**src/rtl/div_pkg.sv**
```systemverilog
// Shared constants for the restoring divider: default widths, counter width and FSM encoding.
// Pure declarations, no logic.
package div_pkg;

    localparam int DEF_DW = 8;
    localparam int DEF_VW = 4;
    localparam int CW     = $clog2(DEF_DW + 1);

    typedef logic [1:0] state_t;

    localparam state_t IDLE = 2'd0;
    localparam state_t CALC = 2'd1;
    localparam state_t DONE = 2'd2;

endpackage

```
**src/rtl/sub_cmp_stage.sv**
```systemverilog
// One restoring-division step: compare the shifted partial remainder against the divisor.
// Latency: combinational.
// Backpressure: none, pure function of its inputs.
module sub_cmp_stage #(
    parameter int VW = 4
) (
    input  logic [VW:0]   p,
    input  logic [VW-1:0] d,
    output logic [VW-1:0] r_next,
    output logic          qbit
);

    // While r < d holds, p - d < d also fits in VW bits, so dropping the top bit is lossless.
    assign qbit   = (p >= {1'b0, d});
    assign r_next = qbit ? VW'(p - {1'b0, d}) : p[VW-1:0];

endmodule

```
**src/rtl/shift_sub_divider.sv**
```systemverilog
// Sequential restoring divider, one quotient bit per clock, start/done handshake.
// Latency: done follows DW cycles after the accepted start (1 cycle for a zero divisor).
// Backpressure: start is only accepted in IDLE/DONE; it is ignored while busy.
module shift_sub_divider
    import div_pkg::*;
#(
    parameter int DW = DEF_DW,
    parameter int VW = DEF_VW
) (
    input  logic          clk,
    input  logic          rst,
    input  logic          start,
    input  logic [DW-1:0] dividend,
    input  logic [VW-1:0] divisor,
    output logic          busy,
    output logic          done,
    output logic [DW-1:0] quotient,
    output logic [VW-1:0] remainder,
    output logic          div_by_zero
);

    localparam int LCW = $clog2(DW + 1);

    state_t         state;
    logic [DW-1:0]  q_reg;
    logic [VW-1:0]  r_reg;
    logic [VW-1:0]  d_reg;
    logic [LCW-1:0] cnt;

    logic [VW:0]    p;
    logic [VW-1:0]  r_next;
    logic           qbit;
    logic [DW-1:0]  q_next;

    // The working quotient register starts as the dividend; its MSB feeds the remainder each step.
    assign p      = {r_reg, q_reg[DW-1]};
    assign q_next = {q_reg[DW-2:0], qbit};

    sub_cmp_stage #(.VW(VW)) u_stage (
        .p      (p),
        .d      (d_reg),
        .r_next (r_next),
        .qbit   (qbit)
    );

    assign busy = (state == CALC);
    assign done = (state == DONE);

    always_ff @(posedge clk or negedge rst) begin
        if (!rst) begin
            state       <= IDLE;
            q_reg       <= '0;
            r_reg       <= '0;
            d_reg       <= '0;
            cnt         <= '0;
            quotient    <= '0;
            remainder   <= '0;
            div_by_zero <= 1'b0;
        end else begin
            case (state)
                IDLE, DONE: begin
                    if (start) begin
                        state <= CALC;
                        q_reg <= dividend;
                        d_reg <= divisor;
                        r_reg <= '0;
                        cnt   <= LCW'(DW);
                    end else begin
                        state <= IDLE;
                    end
                end
                CALC: begin
                    if (d_reg == '0) begin
                        // q_reg is still the untouched dividend here.
                        state       <= DONE;
                        quotient    <= '1;
                        remainder   <= q_reg[VW-1:0];
                        div_by_zero <= 1'b1;
                    end else begin
                        r_reg <= r_next;
                        q_reg <= q_next;
                        cnt   <= cnt - LCW'(1);
                        if (cnt == LCW'(1)) begin
                            state       <= DONE;
                            quotient    <= q_next;
                            remainder   <= r_next;
                            div_by_zero <= 1'b0;
                        end
                    end
                end
                default: state <= IDLE;
            endcase
        end
    end

endmodule

```
**config.mk**
```make
export PLATFORM = ihp-sg13g2
export DESIGN_NAME = shift_sub_divider
export DESIGN_NICKNAME = d
export VERILOG_FILES = /design/src/rtl/div_pkg.sv /design/src/rtl/sub_cmp_stage.sv /design/src/rtl/shift_sub_divider.sv
export SDC_FILE = /design/constraint.sdc
export NUM_CORES = 1
export LEC_CHECK = 0
export BUFFER_PORTS_ARGS = -buffer_cell sg13g2_buf_2
export CAP_MARGIN = 30
export CORE_ASPECT_RATIO = 0.9
export CORE_UTILIZATION = 51
export CTS_CLUSTER_DIAMETER = 40
export DETAILED_ROUTE_END_ITERATION = 10
export PLACE_DENSITY_LB_ADDON = 0.3
export SETUP_SLACK_MARGIN = 0.05
export SYNTH_ARGS = -nofsm -noshare
export SYNTH_HDL_FRONTEND = slang
export SYNTH_SLANG_ARGS = --single-unit
```
**constraint.sdc**
```tcl
create_clock -name clk -period 1 [get_ports clk]
set_input_delay 0 -clock clk [delete_from_list [all_inputs] [get_ports clk]]
set_output_delay 0 -clock clk [all_outputs]
set_load 0.01 [all_outputs]
```
**Word-level counts from Yosys, hierarchy flattened**

Index checks and enable logic that the tools add are counted.

- Shifts and indexed selects: 0
- Multiply operators: 0
- Bitwise logic cells: 0
- $add $sub $neg: 2
- Order comparisons: 1
- Reductions and logical operators: 8
- Muxes and demuxes: 20
- Divide/modulo/power cells: 0
- Equality and inequality tests: 6

Operators with widths:

| operator | number |
|---|---|
| 8-bit two-way mux | 4 |
| 4-bit two-way mux | 7 |
| 4-bit one-hot mux with 2 select lines | 2 |
| 8-bit one-hot mux with 2 select lines | 1 |
| 5-bit by 4-bit >= comparator with 1-bit output | 1 |
| 4-bit by 1-bit equality test with 1-bit output, second input constant | 1 |
| 4-bit zero test | 1 |
| 2-bit two-way mux | 2 |
| 2-bit != test, second input constant | 2 |
| 2-bit one-hot mux with 2 select lines | 1 |
| 2-bit AND reduction | 2 |
| 2-bit nonzero test | 2 |
| 4-bit by 1-bit subtractor with 4-bit output, second input constant | 1 |
| 4-bit subtractor | 1 |
| 1-bit two-way mux | 3 |
| 3-bit by 1-bit != test with 1-bit output, second input constant | 1 |
| 3-bit AND reduction | 1 |
| 2-bit by 1-bit equality test with 1-bit output, second input constant | 1 |
| 2-bit equality test, second input constant | 1 |
| 2-bit zero test | 1 |
| 2-bit OR reduction | 1 |

- Input bits: 15
- Bits in read-only memories: 0
- Memory bits (writable): 0
- Register bits after elaboration: 35
- Output and inout port bits: 15
- Memories kept: 0
- Logic and storage cells: 45
- Latch bits: 0

**Logic depth before layout (Yosys ltp)**

- Depth after elaboration: 4
- Mapped depth: 8
- Gate-level depth less buffers: 7

**Modules after synthesis**

A second synthesis with hierarchy kept.

- Cells, all modules: 202
- Area total of the unflattened synthesis: 3214.5 µm²

Modules (own cells, without submodules):

| module | sequential area each (µm²) | cells an instance | instances | area each (µm²) |
|---|---|---|---|---|
| shift_sub_divider | 1714.6 | 166 | 1 | 2851.7 |
| sub_cmp_stage | 0.0 | 36 | 1 | 362.8 |

**Worst setup path after synthesis**

No wires, ideal clock.

- Path type: register to register
- Start point: reg d_reg[1]
- End point: reg remainder[3]
- Period minus slack after synthesis: 1039 ps
- Setup time: 127 ps
- Path buffers: 0
- Path slack: -39 ps
- Arrival: 912 ps
- Data required time: 873 ps
- Stages on the path, launching flop included: 7
- Cell sequence: dfrbpq_1 -> nor2b_1 -> a21oi_1 -> a22oi_1 -> xnor2_1 -> mux2_1 -> o21ai_1

- Cells in the longest elaborated chain, start to end: 4
- Elaborated cells between the ends (all ways): 8
- Those cells by class: 1 x add/sub; 1 x order compare; 3 x mux; 3 x reduce/logical

RTL lines:

| element | RTL line | RTL |
|---|---|---|
| start, declared | shift_sub_divider.sv:27 | `logic [VW-1:0] d_reg;` |
| start signal, assigned | shift_sub_divider.sv:65 | `d_reg <= divisor;` |
| 4-bit subtractor or 5-bit by 4-bit >= comparator with 1-bit output (tied branches) | sub_cmp_stage.sv:15, sub_cmp_stage.sv:14 |  |
| 4-bit two-way mux | sub_cmp_stage.sv:15 | `assign r_next = qbit ? VW'(p - {1'b0, d}) : p[VW-1:0];` |
| 4-bit two-way mux | shift_sub_divider.sv:83 | `if (cnt == LCW'(1)) begin` |
| 4-bit two-way mux | shift_sub_divider.sv:73 | `if (d_reg == '0) begin` |
| end signal, assigned | shift_sub_divider.sv:77 | `remainder <= q_reg[VW-1:0];` |
| end signal, assigned | shift_sub_divider.sv:86 | `remainder <= r_next;` |
| end, declared | shift_sub_divider.sv:18 | `output logic [VW-1:0] remainder,` |

Parallel ways exist; a longest one is shown, timed or not. The select of a mux whose other input is x is not followed.
A chain may end at the register's enable or synchronous reset.

**Final worst setup path**

- Start point: reg d_reg[0]
- End point: reg r_reg[2]

- Cells in the longest elaborated chain, start to end: 4
- Elaborated cells between the ends (all ways): 8
- Those cells by class: 1 x add/sub; 1 x order compare; 1 x eq/ne; 3 x mux; 2 x reduce/logical

RTL lines:

| element | RTL line | RTL |
|---|---|---|
| 4-bit subtractor or 5-bit by 4-bit >= comparator with 1-bit output (tied branches) | sub_cmp_stage.sv:15, sub_cmp_stage.sv:14 |  |
| 4-bit two-way mux | sub_cmp_stage.sv:15 |  |
| 4-bit two-way mux | shift_sub_divider.sv:73 |  |
| 4-bit one-hot mux with 2 select lines | shift_sub_divider.sv:60 | `case (state)` |
| end signal, assigned | shift_sub_divider.sv:80 | `r_reg <= r_next;` |
| end, declared | shift_sub_divider.sv:26 | `logic [VW-1:0] r_reg;` |

Parallel ways exist; a longest one is shown, timed or not. The select of a mux whose other input is x is not followed.

==> impl_metrics.env <==
export IMPL_synthSimpleGateAreaFrac=0.2528
export IMPL_first_pass_iters=4
export IMPL_finalNonFillerCells=314
export IMPL_clockRootBuffer="buf_4"
export IMPL_num_antenna_cells=0
export IMPL_final_nets=324
export IMPL_synth_seq_cells=35
export IMPL_rows=20
export IMPL_p_sw_uw=2191
export IMPL_synth_top_area_frac=0.5094
export IMPL_htree_levels=3
export IMPL_hold_depth=4
export IMPL_io_pins=30
export IMPL_finalMaxSlewViolations=0
export IMPL_setup_slack_ns=-0.1500
export IMPL_grt_total_usage=0.07422
export IMPL_drtAntennaViolNets=0
export IMPL_fp_dieW_um=120.6
export IMPL_drive_above_1_share=0.3217
export IMPL_antenna_found_initial=0
export IMPL_finalHoldViolCount=0
export IMPL_fin_skew_ns=0.008813
export IMPL_wl_metal2_um=3661
export IMPL_status="finished, violations left"
export IMPL_worstMarginPinSlew_ns=0.2241
export IMPL_synth_comb_area_leader="simple AND/OR/NAND/NOR gates"
export IMPL_finish_utilization=0.7068
export IMPL_gp_congestion=0.4894
export IMPL_drcViolationCount=0
export IMPL_rr_worst_depth=7
export IMPL_power_sequential_fraction=0.453
export IMPL_grt_setup_unrepaired="yes"
export IMPL_synth_seq_area_share=0.5094
export IMPL_internal_power_uw=4826
export IMPL_tapCellCount=0
export IMPL_ys_warn_count=1
export IMPL_grt_start_max_net_pins=9
export IMPL_setup_violations=10
export IMPL_critPathCaptureType="register"
export IMPL_drv_fanout=0
export IMPL_cts_sinks=35
export IMPL_dp_hpwl_um=4885
export IMPL_die_h_um=112.1
export IMPL_power_frac_clock=0.102
export IMPL_avgRoutedWirePerCell_um=21.28
export IMPL_grt_pass1_vias=1825
export IMPL_synth_area_leaders="dfrbpq_1 51%, nand2_1 5.0%, a21oi_1 4.9%, o21ai_1 4.0%, nor2_1 3.5%"
export IMPL_post_route_min_period_ns=1.150
export IMPL_maxCapViolCount=0
export IMPL_clk_pin_slew_ns=0.04
export IMPL_cts_inserted_buffers=9
export IMPL_yosysTopAreaCell="dfrbpq_1"
export IMPL_power_density_mw_per_mm2=1546
export IMPL_final_period_utilization=1.150
export IMPL_arrival_ns=1.26
export IMPL_die_area_sq_mm=0.01352
export IMPL_synth_area_per_cell_sq_um=16.58
export IMPL_dr_wl_metal3_um=2892
export IMPL_area_growth_pct=34.88
export IMPL_avgViaCountPerCell=5.586
export IMPL_path_class="reg -> reg"
export IMPL_setup_worst_path_start_class="register"
export IMPL_syn_inst=203
export IMPL_insertion_delay_ns=0.23
export IMPL_drt_initial_drc_count=101
export IMPL_p_leak_uw=0.1500
export IMPL_start_util=0.5240
export IMPL_violations="setup timing"
export IMPL_fmax_mhz=869.6
export IMPL_required_ns=1.11
export IMPL_wl_metal4_um=120
export IMPL_wl_um=6681
export IMPL_via_count=1754
export IMPL_synth_xor_area_frac=0.03019
export IMPL_p_comb_frac=0.445
export IMPL_cts_max_path_buffers=2
export IMPL_io_buffer_count=29
export IMPL_overflow=0
export IMPL_synthesis_nets=218
export IMPL_synth_compound_area_frac=0.1159
export IMPL_sw_frac_of_total=0.3122
export IMPL_slew_headroom=0.9106
export IMPL_synth_mux_area_frac=0.03828
export IMPL_crit_fanout=5
export IMPL_synth_area_sq_mm=0.003366
export IMPL_cts_tree="done"
export IMPL_core_area_sq_mm=0.006423
export IMPL_grt_pass1_wl_um=11100
export IMPL_synth_cell_types=32
export IMPL_numPlacedInstances=273
export IMPL_hold_path_class="in -> reg"
export IMPL_ys_flop_type="dfrbpq_1"
export IMPL_worst_ir_drop_vdd_uv=17580
critical path: stages (launching register included):
cell      delay, ns
dfrbpq_2       0.19
nor2b_2        0.10
o21ai_1        0.13
and2_2         0.15
mux2_1         0.17
a221oi_1       0.14
buf_1          0.12
o21ai_1        0.06
power by group through the flow:
| stage | Combinational, uW | Sequential (uW) | Clock [uW] |
|---|---|---|---|
| 2_1_floorplan | 1720 | 3200 | 0 |
| 3_3_place_gp | 2540 | 3150 | 0 |
| 3_5_place_dp | 2620 | 3170 | 0 |
| 4_1_cts | 2910 | 3160 | 730 |
| 5_1_grt | 3460 | 3240 | 800 |
| 6_report | 3120 | 3180 | 716 |
cell type report:
type	count	area, sq um
multi-input cells	147	1539
flip-flops and latches	35	1735
clock buffers	11	145.2
fillers	305	1883
clock inverters	5	27.22
repair buffers	102	1005
inverters	14	88.91
metrics by stage:
stage | instance area (sq um) | setup WS [ns] | power (uW) | setup TNS [ns] | hold WS (ns)
floorplan | 3395 | -0.01028 | 4914 | -0.04524 | 0.09561
global placement | 3921 | -0.08651 | 5699 | -0.4866 | 0.1629
detailed placement | 3921 | -0.1148 | 5788 | -0.8406 | 0.1638
CTS | 4427 | -0.1326 | 6805 | -0.5576 | 0.001658
global route | 4540 | -0.2411 | 7500 | -1.874 | 0.05200
finish | 4540 | -0.1500 | 7017 | -0.6758 | 0.06663
path summary, 6_finish.rpt:
path / to / slack (ns) / start
max: r_reg[2] / -0.15 / d_reg[0]
min reg2reg: quotient[0] / 0.29 / quotient[0]
min: q_reg[0] / 0.07 / dividend[0]
max reg2reg: r_reg[2] / -0.15 / d_reg[0]
max in group asynchronous: quotient[1] / 0.35 / rst
min in group asynchronous: q_reg[4] / 0.36 / rst
cells by family (layout without fill, tap and decap cells):
group / count (synthesis) / after routing
DFF: 35 / 35
AOI/OAI and AO/OA: 40 / 40
and+or+nand+nor: 93 / 93
muxes: 7 / 7
xor gates and xnor gates: 7 / 7
buffers and inverters: 21 / 132
Yosys cell counts, types with 3 or more instances:
cell	count
dfrbpq_1	35
nand2_1	23
a21oi_1	18
nor2_1	16
o21ai_1	15
inv_1	11
nand3_1	11
nor2b_1	8
and2_1	7
xnor2_1	7
mux2_1	6
nor3_1	6
nor2_2	4
a221oi_1	3
buf_1	3
inv_2	3
nand2_2	3
nand2b_1	3
layout by cell type (no fill, tap or decap), types with 5 or more instances in the layout:
cell           Yosys  routed
buf_1              3      44
buf_2              0      42
dfrbpq_1          35      24
nand2_1           23      22
a21oi_1           18      17
o21ai_1           15      15
inv_1             11      14
nor2_1            16      12
dlygate4sd3_1      0      12
nand3_1           11      11
buf_4              2      11
dfrbpq_2           0      11
nor2_2             4       8
xnor2_1            7       7
and2_1             7       7
mux2_1             6       6
nor2b_2            1       5
nor3_1             6       5
metal layers:
metal / global-route usage / part of all wire
Metal4: 0 / 0.018
Metal5: 0 / 0.00090
Metal3: 0.1185 / 0.43
Metal2: 0.1858 / 0.55
timing repair:
| action | 4_1_cts | 5_1_grt |
|---|---|---|
| hold endpoints to repair | 12 | 1 |
| hold buffers | 11 | 1 |
| setup buffers | 9 | 6 |
| resized for setup | 18 | 17 |
| gates cloned | 0 | 0 |
| endpoints found under the setup margin | 28 | 28 |
| pin swaps | 13 | 5 |
(Power assumes the default switching activity.)
